### src/rtl/spi_master_gen_pkg.sv
// rtl/spi_master_gen_pkg.sv - shared FSM encoding, defaults and helpers for the SPI master
package spi_master_gen_pkg;

  localparam int DW_DEF  = 32;
  localparam int NCS_DEF = 4;

  typedef enum logic [1:0] {
    IDLE  = 2'd0,
    LEAD  = 2'd1,
    XFER  = 2'd2,
    TRAIL = 2'd3
  } state_t;

  // Keeps cs_sel at least one bit wide when only one slave exists.
  function automatic int cs_width(input int n);
    return (n > 1) ? $clog2(n) : 1;
  endfunction

endpackage

### src/rtl/spi_clkgen.sv
// rtl/spi_clkgen.sv - SCK half-period down-counter producing leading/trailing edge strobes
module spi_clkgen
  import spi_master_gen_pkg::*;
(
  input  logic       clk,
  input  logic       resetb,
  input  logic       start,
  input  logic       en,
  input  logic       xfer,
  input  logic [7:0] start_div,
  input  logic [7:0] div,
  output logic       tick,
  output logic       lead_edge,
  output logic       trail_edge
);

  logic [8:0] cnt;
  logic       phase;

  assign tick       = en && (cnt == 9'd0);
  assign lead_edge  = tick && xfer && !phase;
  assign trail_edge = tick && xfer && phase;

  // The first half-period is loaded one longer to absorb the capture cycle.
  always_ff @(posedge clk or negedge resetb) begin
    if (!resetb) begin
      cnt   <= '0;
      phase <= 1'b0;
    end else begin
      if (start) begin
        cnt <= {1'b0, start_div} + 9'd1;
      end else if (en) begin
        cnt <= (cnt == 9'd0) ? {1'b0, div} : cnt - 9'd1;
      end

      if (!xfer) begin
        phase <= 1'b0;
      end else if (tick) begin
        phase <= ~phase;
      end
    end
  end

endmodule

### src/rtl/spi_master_gen.sv
// rtl/spi_master_gen.sv - configurable SPI master: FSM, shift logic and chip-select control
module spi_master_gen
  import spi_master_gen_pkg::*;
#(
  parameter int DW  = DW_DEF,
  parameter int NCS = NCS_DEF
) (
  input  logic                     clk,
  input  logic                     resetb,
  input  logic                     wr,
  input  logic [DW-1:0]            din,
  input  logic [7:0]               divider,
  input  logic [5:0]               bits,
  input  logic                     cpol,
  input  logic                     cpha,
  input  logic                     lsb_first,
  input  logic [cs_width(NCS)-1:0] cs_sel,
  input  logic                     miso,
  output logic                     sck,
  output logic                     mosi,
  output logic [NCS-1:0]           cs_n,
  output logic                     busy,
  output logic                     done,
  output logic [DW-1:0]            dout
);

  state_t state, state_nxt;

  logic [DW-1:0]            din_q;
  logic [7:0]               div_q;
  logic [5:0]               n_q;
  logic                     cpol_q, cpha_q, lsb_q;
  logic [cs_width(NCS)-1:0] cs_q;
  logic [6:0]               ecnt;

  logic       start, en, xfer;
  logic       tick, lead_edge, trail_edge;
  logic [5:0] n_in, idx, nb;
  logic       sck_edge, last_edge, sample, shift;
  logic [NCS-1:0] cs_mask;

  function automatic logic bit_of(input logic [DW-1:0] w, input logic [5:0] b,
                                  input logic [5:0] n, input logic lsb);
    logic [DW-1:0] s;
    s = lsb ? (w >> b) : (w >> (n - 6'd1 - b));
    return s[0];
  endfunction

  spi_clkgen u_clkgen (
    .clk        (clk),
    .resetb     (resetb),
    .start      (start),
    .en         (en),
    .xfer       (xfer),
    .start_div  (divider),
    .div        (div_q),
    .tick       (tick),
    .lead_edge  (lead_edge),
    .trail_edge (trail_edge)
  );

  assign n_in      = (bits == 6'd0 || int'(bits) > DW) ? 6'(DW) : bits;
  assign idx       = ecnt[6:1];
  assign sck_edge  = lead_edge || trail_edge;
  assign last_edge = (ecnt == ({n_q, 1'b0} - 7'd1));
  assign sample    = cpha_q ? trail_edge : lead_edge;
  // Mode 0/2 pre-presents each bit on the previous trailing edge; the last one has no successor.
  assign shift     = cpha_q ? lead_edge : (trail_edge && (idx + 6'd1 != n_q));
  assign nb        = cpha_q ? idx : idx + 6'd1;
  assign cs_mask   = ~(NCS'(1) << cs_q);

  always_ff @(posedge clk or negedge resetb) begin
    if (!resetb) begin
      state <= IDLE;
    end else begin
      state <= state_nxt;
    end
  end

  always_comb begin
    state_nxt = state;
    case (state)
      IDLE:    if (wr) state_nxt = LEAD;
      LEAD:    if (tick) state_nxt = XFER;
      XFER:    if (trail_edge && last_edge) state_nxt = TRAIL;
      TRAIL:   if (tick) state_nxt = IDLE;
      default: state_nxt = IDLE;
    endcase
  end

  always_comb begin
    busy  = 1'b0;
    cs_n  = '1;
    start = 1'b0;
    en    = 1'b0;
    xfer  = 1'b0;
    case (state)
      IDLE:  start = wr;
      LEAD:  begin busy = 1'b1; cs_n = cs_mask; en = 1'b1; end
      XFER:  begin busy = 1'b1; cs_n = cs_mask; en = 1'b1; xfer = 1'b1; end
      TRAIL: begin busy = 1'b1; cs_n = cs_mask; en = 1'b1; end
      default: ;
    endcase
  end

  always_ff @(posedge clk or negedge resetb) begin
    if (!resetb) begin
      din_q  <= '0;
      div_q  <= '0;
      n_q    <= '0;
      cpol_q <= 1'b0;
      cpha_q <= 1'b0;
      lsb_q  <= 1'b0;
      cs_q   <= '0;
      ecnt   <= '0;
      sck    <= 1'b0;
      mosi   <= 1'b0;
      dout   <= '0;
      done   <= 1'b0;
    end else begin
      done <= (state == TRAIL) && tick;
      if (start) begin
        din_q  <= din;
        div_q  <= divider;
        n_q    <= n_in;
        cpol_q <= cpol;
        cpha_q <= cpha;
        lsb_q  <= lsb_first;
        cs_q   <= cs_sel;
        ecnt   <= '0;
        sck    <= cpol;
        mosi   <= bit_of(din, 6'd0, n_in, lsb_first);
      end else begin
        if (sck_edge) begin
          sck  <= ~sck;
          ecnt <= ecnt + 7'd1;
        end
        // dout keeps the previous result until the first new sample overwrites it.
        if (sample) begin
          if (idx == 6'd0) begin
            dout <= DW'(miso);
          end else if (lsb_q) begin
            dout <= dout | (DW'(miso) << idx);
          end else begin
            dout <= {dout[DW-2:0], miso};
          end
        end
        if (shift) begin
          mosi <= bit_of(din_q, nb, n_q, lsb_q);
        end
      end
    end
  end

  logic unused_cpol;
  assign unused_cpol = cpol_q;

endmodule
### config.mk
export PLATFORM = ihp-sg13g2
export DESIGN_NAME = spi_master_gen
export DESIGN_NICKNAME = d
export VERILOG_FILES = /design/src/rtl/spi_master_gen_pkg.sv /design/src/rtl/spi_clkgen.sv /design/src/rtl/spi_master_gen.sv
export SDC_FILE = /design/constraint.sdc
export NUM_CORES = 1
export LEC_CHECK = 0
export BUFFER_PORTS_ARGS = -buffer_cell sg13g2_buf_2
export CORE_MARGIN = 22
export CORE_UTILIZATION = 35
export DETAILED_ROUTE_END_ITERATION = 6
export MAX_ROUTING_LAYER = Metal4
export SYNTH_ARGS = -nofsm -noshare
export SYNTH_HDL_FRONTEND = slang
export SYNTH_SLANG_ARGS = --single-unit
### constraint.sdc
create_clock -name clk -period 2.4 [get_ports clk]
set_input_delay 0.48 -clock clk [delete_from_list [all_inputs] [get_ports clk]]
set_output_delay 0.48 -clock clk [all_outputs]
set_load 0.02 [all_outputs]
==> metrics.yaml, run 1 <==
sta:
  rsz0062_at_grt: "no"
  slew_viol_final: 0
  setup_viol: 0
  drv_fanout: 1
  setup_tns_ns: 0
  hold_violations: 0
  fmaxAchievable_mhz: 450
  hold_slack_ns: 0.285
  period_share_pct: 92.6
  fin_crit_ns: 2.22
  clock_skew_ns: 0.00696
  slew_headroom_pct: 85.2
  worst_slew_pin_slew_ns: 0.372
route:
  totalWireLength_microns: 24400
  drc: 0
  wl_per_cell_microns: 27.2
  firstDrtPassIters: 5
  vias_per_cell: 6.38
  ant_nets: 0
  drtIter0Drc: 318
  num_vias: 5716
critical_path:
  crit_path_max_fanout: 8
  cp_num_buf_inv: 1
  start_kind: "flip-flop"
  cp_slowest_cell: "a221oi_1"
  crit_required_ns: 2.58
  slowest_delay_ns: 0.31
  end_kind: "flip-flop"
  cp.arrival_ns: 2.40
  crit_family: "compound AO/OA/AOI/OAI gates"
  critPathKind: "flip-flop to flip-flop"
  path_cells: "buf_1 > nor2_1 > a22oi_1 > nand2_1 > a221oi_1 > nand2_2 > a21oi_2 > xnor2_1 > mux4_1 > mux2_1 > o21ai_1"
  r2r_setup_slack_ns: 0.18
power_and_ir_drop:
  irDropWorstVdd_mv: 7.95
  p_leak_nw: 1310
  power_mw: 3.98
  p_per_area_nw_per_um2: 294
yosys:
  mappedNetlistNets: 815
  ys_ff_latch: 104
  yosys_warnings: 1
  synth.distinct_cells: 38
  ys.flop_type: "dfrbpq_1"
  syn_area_sq_um: 12000
  synthCells: 760
  yosysSeqAreaShare_pct: 42.6
  syn_area_per_cell_sq_um: 15.7
worst_hold_path:
  min-delay-path-class: "flip-flop to flip-flop"
layout:
  syn2layout_area_growth_pct: 13.2
  layout.cells.non_filler: 896
  layout-drive-gt1-share_pct: 14.3
  fin_nets: 945
  num_antenna_cells: 0
run:
  cap_violations: 0
clock_tree:
  cts_resized: 0
  ctsHtreeMaxLevel: 4
  path_clk_slew_ns: 0.03
  clk_latency_ns: 0.30
  cts_root_buf: "buf_8"
  clock_path_buffers: 2
  cts_buffers: 17
  postCtsSetupBuffers: 0
  clkSinkCount: 104
  ctsHoldBuffers: 0
  tritoncts: "built"
floorplanning:
  ios: 95
  row_count: 48
  chipHeight_microns: 229
  die_area_sq_um: 52400
  tap_cells: 0
  initial_utilization_pct: 35.8
  core_area_sq_um: 33400
  die_w_microns: 229
outcome:
  violations: "fanout limit"
  status: "complete, but fails checks"
global_route:
  grt_pass1_wl_microns: 38300
  grt_max_degree: 17
  grt-ovfl-total: 0
  gr-usage-all-layers_pct: 8.77
  grt_pass1_vias: 5946
  antenna_found_initial: 0
placed_design:
  gp_congestion: 0.668
  hpwl_microns: 19100
  dp.cells: 871
  port_buffers: 94
==> through the flow <==
step / setup slack, ns / utilization (%) / area, sq um
detailed placement: 0.233 / 38.1 / 12700
global placement: 0.291 / 38.1 / 12700
global route: 0.00846 / 40.5 / 13500
finish: 0.178 / 40.5 / 13500
floorplan: 0.465 / - / 12000
CTS: 0.222 / 40.5 / 13500
==> where the power goes <==
part	switching, mW	internal, mW	total [mW]
Clock	0.539	1.01	1.55
Sequential	0.00175	2.30	2.30
Combinational	0.0728	0.0586	0.132
==> registers in the layout, summed over array words and instances (netlist names) <==
signal	count
done	1
div_q	8
sck	1
cs_q	2
din_q	32
ecnt	7
state	2
lsb_q	1
mosi	1
n_q	6
u_clkgen.cnt	9
dout	32
u_clkgen.phase	1
cpha_q	1
==> final cells by class <==
class | count | area [sq um]
Inverter | 28 | 154
Clock buffer | 17 | 749
Fill cell | 2095 | 19900
Sequential cell | 104 | 5090
Clock inverter | 8 | 43.5
Timing Repair Buffer | 181 | 1500
Multi-Input combinational cell | 558 | 5990
==> worst reg2reg max path: cells and delay by family, from the launching register on <==
kind                   cells  stage delay [ns]
AO/OA/AOI/OAI              4             0.65
XOR/XNOR                   1             0.23
buffers and inverters      1             0.16
flip-flops                 1             0.27
multiplexers               2             0.43
AND/OR/NAND/NOR            3             0.35
==> final timing paths <==
| path | start | cells past startpoint | end |
|---|---|---|---|
| hold reg to reg | din_q[12]$_DFFE_PN0P_ | 2 | din_q[12]$_DFFE_PN0P_ |
| max in group asynchronous | resetb | 4 | dout[3]$_DFFE_PN0P_ |
| min in group asynchronous | resetb | 1 | div_q[4]$_DFFE_PN0P_ |
| setup reg to reg | ecnt[2]$_DFFE_PN0P_ | 11 | mosi$_DFFE_PN0P_ |
| hold / removal | din_q[12]$_DFFE_PN0P_ | 2 | din_q[12]$_DFFE_PN0P_ |
| setup / recovery | ecnt[2]$_DFFE_PN0P_ | 11 | mosi$_DFFE_PN0P_ |
==> cell usage after synthesis (2+ instances only) <==
library cell | count | area [sq um]
inv_1 | 27 | 147
mux2_1 | 43 | 780
xor2_1 | 10 | 145
and3_1 | 6 | 76.2
dfrbpq_1 | 104 | 5090
nand3_1 | 19 | 172
nor2_1 | 51 | 370
buf_1 | 48 | 348
nand3b_1 | 6 | 76.2
and2_1 | 8 | 72.6
nor3_1 | 23 | 209
nand2_1 | 50 | 363
buf_2 | 11 | 99.8
nor2b_1 | 25 | 227
nor4_2 | 2 | 43.5
or2_1 | 5 | 45.4
or3_1 | 3 | 38.1
nor4_1 | 7 | 76.2
buf_8 | 9 | 212
a21o_1 | 6 | 76.2
nand4_1 | 3 | 32.7
a21oi_1 | 96 | 871
mux4_1 | 11 | 419
a221oi_1 | 4 | 58.1
nand2_2 | 3 | 32.7
a22oi_1 | 11 | 119
o21ai_1 | 115 | 1040
xnor2_1 | 27 | 392
nand2b_1 | 16 | 145
or4_1 | 3 | 43.5
==> routing by layer <==
| metal | routed length (microns) | vias up | track usage, % |
|---|---|---|---|
| Metal5 | 0 | - | - |
| Metal4 | 478 | 0 | 0 |
| Metal3 | 11800 | 96 | 10.9 |
| Metal2 | 12100 | 2622 | 14.8 |
| Metal1 | - | 2998 | - |
==> kinds of logic after synthesis <==
logic type	synth area share [%]
xor+xnor	4.49
buf+inv	7.31
compound gates	18.2
flops	42.6
mux	10.0
simple gates	17.3
==> cells in the final DEF (no fill, tap or decap), types with 2 or more instances in the layout <==
cell type  instances
nor3_1            23
nor2_1            51
nand3_1           19
nand2_2            3
a221oi_1           4
xor2_1            10
a21oi_1           96
buf_1             81
and3_1             6
o21ai_1          115
nor2b_1           25
buf_2             99
or4_1              3
nand2b_1          16
nor4_1             7
dfrbpq_1         104
inv_1             35
buf_16            16
nand4_1            3
or3_1              3
xnor2_1           27
and2_1             8
or2_1              5
nand3b_1           6
mux2_1            43
mux4_1            11
nand2_1           50
nor4_2             2
a22oi_1           11
a21o_1             6
Note: power is estimated with default switching activity, not from simulation.
==> inputs of run 2 (changes only) <==
--- a/config.mk
+++ b/config.mk
@@ -5,6 +5,7 @@
 export SDC_FILE = /design/constraint.sdc
 export NUM_CORES = 1
 export LEC_CHECK = 0
+export ABC_AREA = 1
 export BUFFER_PORTS_ARGS = -buffer_cell sg13g2_buf_2
 export CORE_MARGIN = 22
 export CORE_UTILIZATION = 35
==> metrics.yaml, run 2 <==
outcome:
  status: "complete, but fails checks"
  violations: "fanout limit"
placed_design:
  hpwl_microns: 19700
  dp.cells: 993
  port_buffers: 94
  gp_congestion: 0.692
  place_ws_ns: 0.259
floorplanning:
  tap_cells: 0
  initial_utilization_pct: 35.4
  row_count: 48
  die_w_microns: 227
  chipHeight_microns: 227
  die_area_sq_um: 51600
  ios: 95
  core_area_sq_um: 33200
clock_tree:
  clkSinkCount: 104
  cts_buffers: 17
  cts_resized: 0
  ctsHtreeMaxLevel: 4
  clk_latency_ns: 0.30
  tritoncts: "built"
  postCtsSetupBuffers: 0
  cts_root_buf: "buf_8"
  path_clk_slew_ns: 0.03
  clock_path_buffers: 2
  ctsHoldBuffers: 0
yosys:
  yosys.area_share.simple_pct: 27.6
  synthMuxAreaShare_pct: 2.16
  syn_area_sq_um: 11800
  mappedNetlistNets: 925
  yosysTopAreaCell: "dfrbpq_1"
  synth_compound_area_share_pct: 14.3
  synth_top_area_share_pct: 43.3
  synthXorXnorAreaFrac_pct: 3.58
  synthCells: 870
  syn_area_per_cell_sq_um: 13.5
  yosys_warnings: 1
  synth_comb_area_leader: "simple AND/OR/NAND/NOR gates"
  synth.distinct_cells: 31
  synth_area_leaders: "dfrbpq_1, nand2_1, o21ai_1"
  synth_most_common_cell: "nand2_1"
  ys.flop_type: "dfrbpq_1"
  yosysSeqAreaShare_pct: 43.3
  ys_ff_latch: 104
  synth_common_cells: "nand2_1, o21ai_1, dfrbpq_1, inv_1, nand3_1"
power_and_ir_drop:
  irDropWorstVdd_mv: 14.2
  p_leak_nw: 1290
  p_sw_share_pct: 30.0
  pwr-share-comb_pct: 32.5
  internal_power_mw: 4.92
  clockPowerShare_pct: 21.6
  power_mw: 7.04
  p_per_area_nw_per_um2: 522
  p_switching_mw: 2.11
  pwr-share-seq_pct: 45.9
route:
  drtIter0Drc: 343
  wl_per_cell_microns: 23.9
  wl_metal4_microns: 857
  ant_nets: 0
  drc: 0
  metal2_length_microns: 11100
  totalWireLength_microns: 24300
  vias_per_cell: 6.02
  firstDrtPassIters: 4
  wl_metal3_microns: 12300
  num_vias: 6124
sta:
  final.setup.worst_slack_ns: 0.224
  slew_viol_final: 0
  drv_fanout: 1
  setup_viol: 0
  fin_crit_ns: 2.18
  worst_slew_pin_slew_ns: 0.400
  fmaxAchievable_mhz: 460
  period_share_pct: 90.7
  clock_skew_ns: 0.00869
  setup_tns_ns: 0
  hold_violations: 0
  slew_headroom_pct: 84.0
  rsz0062_at_grt: "no"
worst_hold_path:
  hp-start: "dout[31]$_DFFE_PN0P_"
  hold-path-endpoint: "dout[31]$_DFFE_PN0P_"
  min-delay-path-class: "flip-flop to flip-flop"
  whs_path_depth: 2
layout:
  num_antenna_cells: 0
  final_cell_mix: "nand2_1, o21ai_1, dfrbpq_1"
  fin_nets: 1067
  reg_top3: "din_q: 32 flops, dout: 32 flops, u_clkgen.cnt: 9 flops"
  layout-drive-gt1-share_pct: 13.9
  num-fill-cells: 2114
  syn2layout_area_growth_pct: 14.7
  final_common_cell: "nand2_1"
  layout.cells.non_filler: 1018
critical_path:
  crit_required_ns: 2.56
  r2r_setup_slack_ns: 0.22
  rr_startpoint: "u_clkgen.cnt[0]$_DFFE_PN0P_"
  crit_path_max_fanout: 8
  slowest_delay_ns: 0.21
  cp_slowest_cell: "dfrbpq_1"
  end_kind: "flip-flop"
  crit_top_cell: "nor2_2"
  start_kind: "flip-flop"
  cp.arrival_ns: 2.34
  crit_family: "simple AND/OR/NAND/NOR gates"
  cp_num_buf_inv: 8
  r2r-end: "dout[6]$_DFFE_PN0P_"
  reg2regPathDepth: 23
  critPathKind: "flip-flop to flip-flop"
  path_cells: "nor2_2 > nand2_2 > nor2_2 > inv_2 > nor2_2 > inv_2 > nor2_2 > inv_2 > nor2_2 > inv_2 > nor2_2 > nand2b_2 > inv_8 > nand2_2 > nor2_2 > inv_2 > nand2_2 > nand2_2 > nor2_2 > buf_1 > buf_1 > nand3_1 > o21ai_1"
global_route:
  grt_pass1_vias: 6132
  gr-usage-all-layers_pct: 8.71
  grt_max_degree: 17
  grt-ovfl-total: 0
  grt_pass1_wl_microns: 38000
  antenna_found_initial: 0
run:
  cap_violations: 0
run 2: metrics by stage:
stage | utilization [%] | instance area, sq um | hold WS, ns
finish | 40.6 | 13500 | 0.293
global route | 40.6 | 13500 | 0.311
CTS | 40.6 | 13500 | 0.293
detailed placement | 38.3 | 12700 | 0.283
global placement | 38.3 | 12700 | 0.284
floorplan | - | 11800 | 0.271
run 2: logic make-up (layout without fill, tap and decap cells):
group / Yosys count / in the layout
simple gates: 400 / 400
compound gates: 174 / 174
buf+inv: 149 / 297
flops: 104 / 104
xor+xnor: 29 / 29
mux: 14 / 14
run 2: per-layer routing:
metal	track usage, %	up-vias	share of wire [%]
Metal2	14.1	2742	46
Metal4	0.0685	0	3.5
Metal3	11.3	160	51
Metal5	-	-	0
Metal1	-	3222	-
run 2: power by group through the flow:
stage / combinational, mW / clock (mW) / sequential [mW]
detailed placement: 2.28 / 0 / 3.25
floorplan: 1.78 / 0 / 3.19
global route: 2.59 / 1.61 / 3.27
CTS: 2.30 / 1.55 / 3.23
global placement: 2.25 / 0 / 3.25
finish: 2.29 / 1.52 / 3.23
run 2: how the worst max path moves through the flow:
| stage | startpoint | end | cells past startpoint |
|---|---|---|---|
| CTS | u_clkgen.cnt[0]$_DFFE_PN0P_ | dout[6]$_DFFE_PN0P_ | 23 |
| detailed placement | u_clkgen.cnt[0]$_DFFE_PN0P_ | dout[6]$_DFFE_PN0P_ | 23 |
| finish | u_clkgen.cnt[0]$_DFFE_PN0P_ | dout[6]$_DFFE_PN0P_ | 23 |
| global placement | u_clkgen.cnt[1]$_DFFE_PN0P_ | dout[18]$_DFFE_PN0P_ | 23 |
| global route | u_clkgen.cnt[0]$_DFFE_PN0P_ | dout[19]$_DFFE_PN0P_ | 23 |
| floorplan | u_clkgen.cnt[1]$_DFFE_PN0P_ | dout[22]$_DFFE_PN0P_ | 23 |
run 2: layout make-up:
cell class | instances | area [sq um] | area share, %
Clock buffer | 17 | 749 | 5.56
Inverter | 105 | 611 | 4.53
Clock inverter | 8 | 43.5 | 0.323
Multi-Input combinational cell | 617 | 5600 | 41.5
Sequential cell | 104 | 5090 | 37.8
Timing Repair Buffer | 167 | 1390 | 10.3
run 2: worst min-delay path: stages, from the launching register on:
cell and delay (ns):
dfrbpq_1 0.18, nand2_1 0.04, o21ai_1 0.04
==> inputs of run 3 (changes only) <==
--- a/config.mk
+++ b/config.mk
@@ -11,6 +11,7 @@
 export CORE_UTILIZATION = 35
 export DETAILED_ROUTE_END_ITERATION = 6
 export MAX_ROUTING_LAYER = Metal4
+export RECOVER_POWER = 25
 export SYNTH_ARGS = -nofsm -noshare
 export SYNTH_HDL_FRONTEND = slang
 export SYNTH_SLANG_ARGS = --single-unit
==> metrics.yaml, run 3 (same netlist as run 2, synthesis figures left out) <==
worst_hold_path:
  min-delay-path-class: "flip-flop to flip-flop"
route:
  vias_per_cell: 6.00
  wl_metal3_microns: 12400
  drtIter0Drc: 353
  num_vias: 6105
  wl_per_cell_microns: 23.8
  metal2_length_microns: 11200
  ant_nets: 0
  firstDrtPassIters: 4
  drc: 0
  wl_metal4_microns: 735
  totalWireLength_microns: 24200
clock_tree:
  cts_root_buf: "buf_8"
  clk_latency_ns: 0.30
  cts_resized: 0
  cts_buffers: 17
  tritoncts: "built"
  path_clk_slew_ns: 0.03
  clkSinkCount: 104
  ctsHoldBuffers: 0
  postCtsSetupBuffers: 0
  clock_path_buffers: 2
  ctsHtreeMaxLevel: 4
placed_design:
  port_buffers: 94
  place_area_sq_um: 12700
  gp_congestion: 0.692
  hpwl_microns: 19700
sta:
  period_share_pct: 90.4
  hold_violations: 0
  slew_viol_final: 0
  fmaxAchievable_mhz: 461
  drv_fanout: 1
  clock_skew_ns: 0.00870
  fin_crit_ns: 2.17
  setup_viol: 0
  slew_headroom_pct: 84.1
  rsz0062_at_grt: "no"
  worst_slew_pin_slew_ns: 0.399
  setup_tns_ns: 0
critical_path:
  path_cells: "nor2_2 > nand2_2 > nor2_2 > inv_2 > nor2_2 > inv_2 > nor2_2 > inv_2 > nor2_2 > inv_2 > nor2_2 > nand2b_2 > inv_8 > nand2_2 > nor2_2 > inv_2 > nand2_2 > nand2_2 > nor2_2 > buf_1 > buf_1 > nand3_1 > o21ai_1"
  crit_top_cell: "nor2_2"
  end_kind: "flip-flop"
  crit_path_max_fanout: 8
  cp_slowest_cell: "dfrbpq_1"
  start_kind: "flip-flop"
  critPathKind: "flip-flop to flip-flop"
  slowest_delay_ns: 0.21
  cp.arrival_ns: 2.33
  crit_required_ns: 2.56
  cp_num_buf_inv: 8
  crit_family: "simple AND/OR/NAND/NOR gates"
run:
  cap_violations: 0
layout:
  reg_top3: "din_q: 32 flops, dout: 32 flops, u_clkgen.cnt: 9 flops"
  final_cell_mix: "nand2_1, o21ai_1, dfrbpq_1"
  fin_nets: 1067
  num_antenna_cells: 0
  layout-drive-gt1-share_pct: 13.6
  finalCoreUtilization_pct: 40.6
  syn2layout_area_growth_pct: 14.7
  final_area_sq_um: 13500
  final_common_cell: "nand2_1"
  num-fill-cells: 2117
floorplanning:
  die_w_microns: 227
  initial_utilization_pct: 35.4
  core_area_sq_um: 33200
  tap_cells: 0
  ios: 95
  row_count: 48
  chipHeight_microns: 227
  die_area_sq_um: 51600
outcome:
  status: "complete, but fails checks"
  violations: "fanout limit"
power_and_ir_drop:
  irDropWorstVdd_mv: 14.2
  p_leak_nw: 1290
  p_per_area_nw_per_um2: 522
global_route:
  gr-usage-all-layers_pct: 8.71
  antenna_found_initial: 0
  grt_pass1_wl_microns: 38000
  grt_pass1_vias: 6132
  grt_max_degree: 17
  grt-ovfl-total: 0
## run 3: cell types whose count changed in the layout (fill, tap and decap cells not counted)
cell / delta
buf_1: +3
buf_2: -3
## run 3: metal layers
metal   global-route usage [%]  vias up  share of wire, %
Metal1                       -     3225                 -
Metal2                    14.1     2741                46
Metal3                    11.3      139                51
Metal4                  0.0685        0               3.0
Metal5                       -        -                 0
## run 3: cell type report
cell class | count | area (sq um) | area share (%)
inverters | 105 | 611 | 4.54
repair buffers | 167 | 1380 | 10.3
clock buffers | 17 | 749 | 5.56
flip-flops and latches | 104 | 5090 | 37.8
clock inverters | 8 | 43.5 | 0.323
multi-input cells | 617 | 5600 | 41.5
## run 3: final timing paths
kind	start	cells after the start	end	slack (ns)
setup reg to reg	u_clkgen.cnt[0]$_DFFE_PN0P_	23	dout[6]$_DFFE_PN0P_	0.23
setup / recovery	u_clkgen.cnt[0]$_DFFE_PN0P_	23	dout[6]$_DFFE_PN0P_	0.23
hold reg to reg	dout[31]$_DFFE_PN0P_	2	dout[31]$_DFFE_PN0P_	0.29
hold / removal	dout[31]$_DFFE_PN0P_	2	dout[31]$_DFFE_PN0P_	0.29
min in group asynchronous	resetb	2	din_q[3]$_DFFE_PN0P_	0.64
max in group asynchronous	resetb	4	dout[22]$_DFFE_PN0P_	1.22
## run 3: power by group
part	switching (mW)	internal, mW
logic	1.40	0.884
registers	0.197	3.03
clock network	0.509	1.01
total	2.11	4.92
## run 3: per-stage QoR
step,hold slack (ns),std cells,worst slack [ns],power (mW)
floorplan,0.271,870,0.604,4.97
global placement,0.284,993,0.345,5.50
detailed placement,0.283,993,0.259,5.53
CTS,0.293,1018,0.252,7.08
global route,0.311,1018,0.0198,7.47
finish,0.293,1018,0.231,7.03
## run 3: worst min-delay path, delay by kind of cell, from the launching register on
kind,cells,cell delay (ns)
simple gates,1,0.04
compound gates,1,0.04
flops,1,0.18
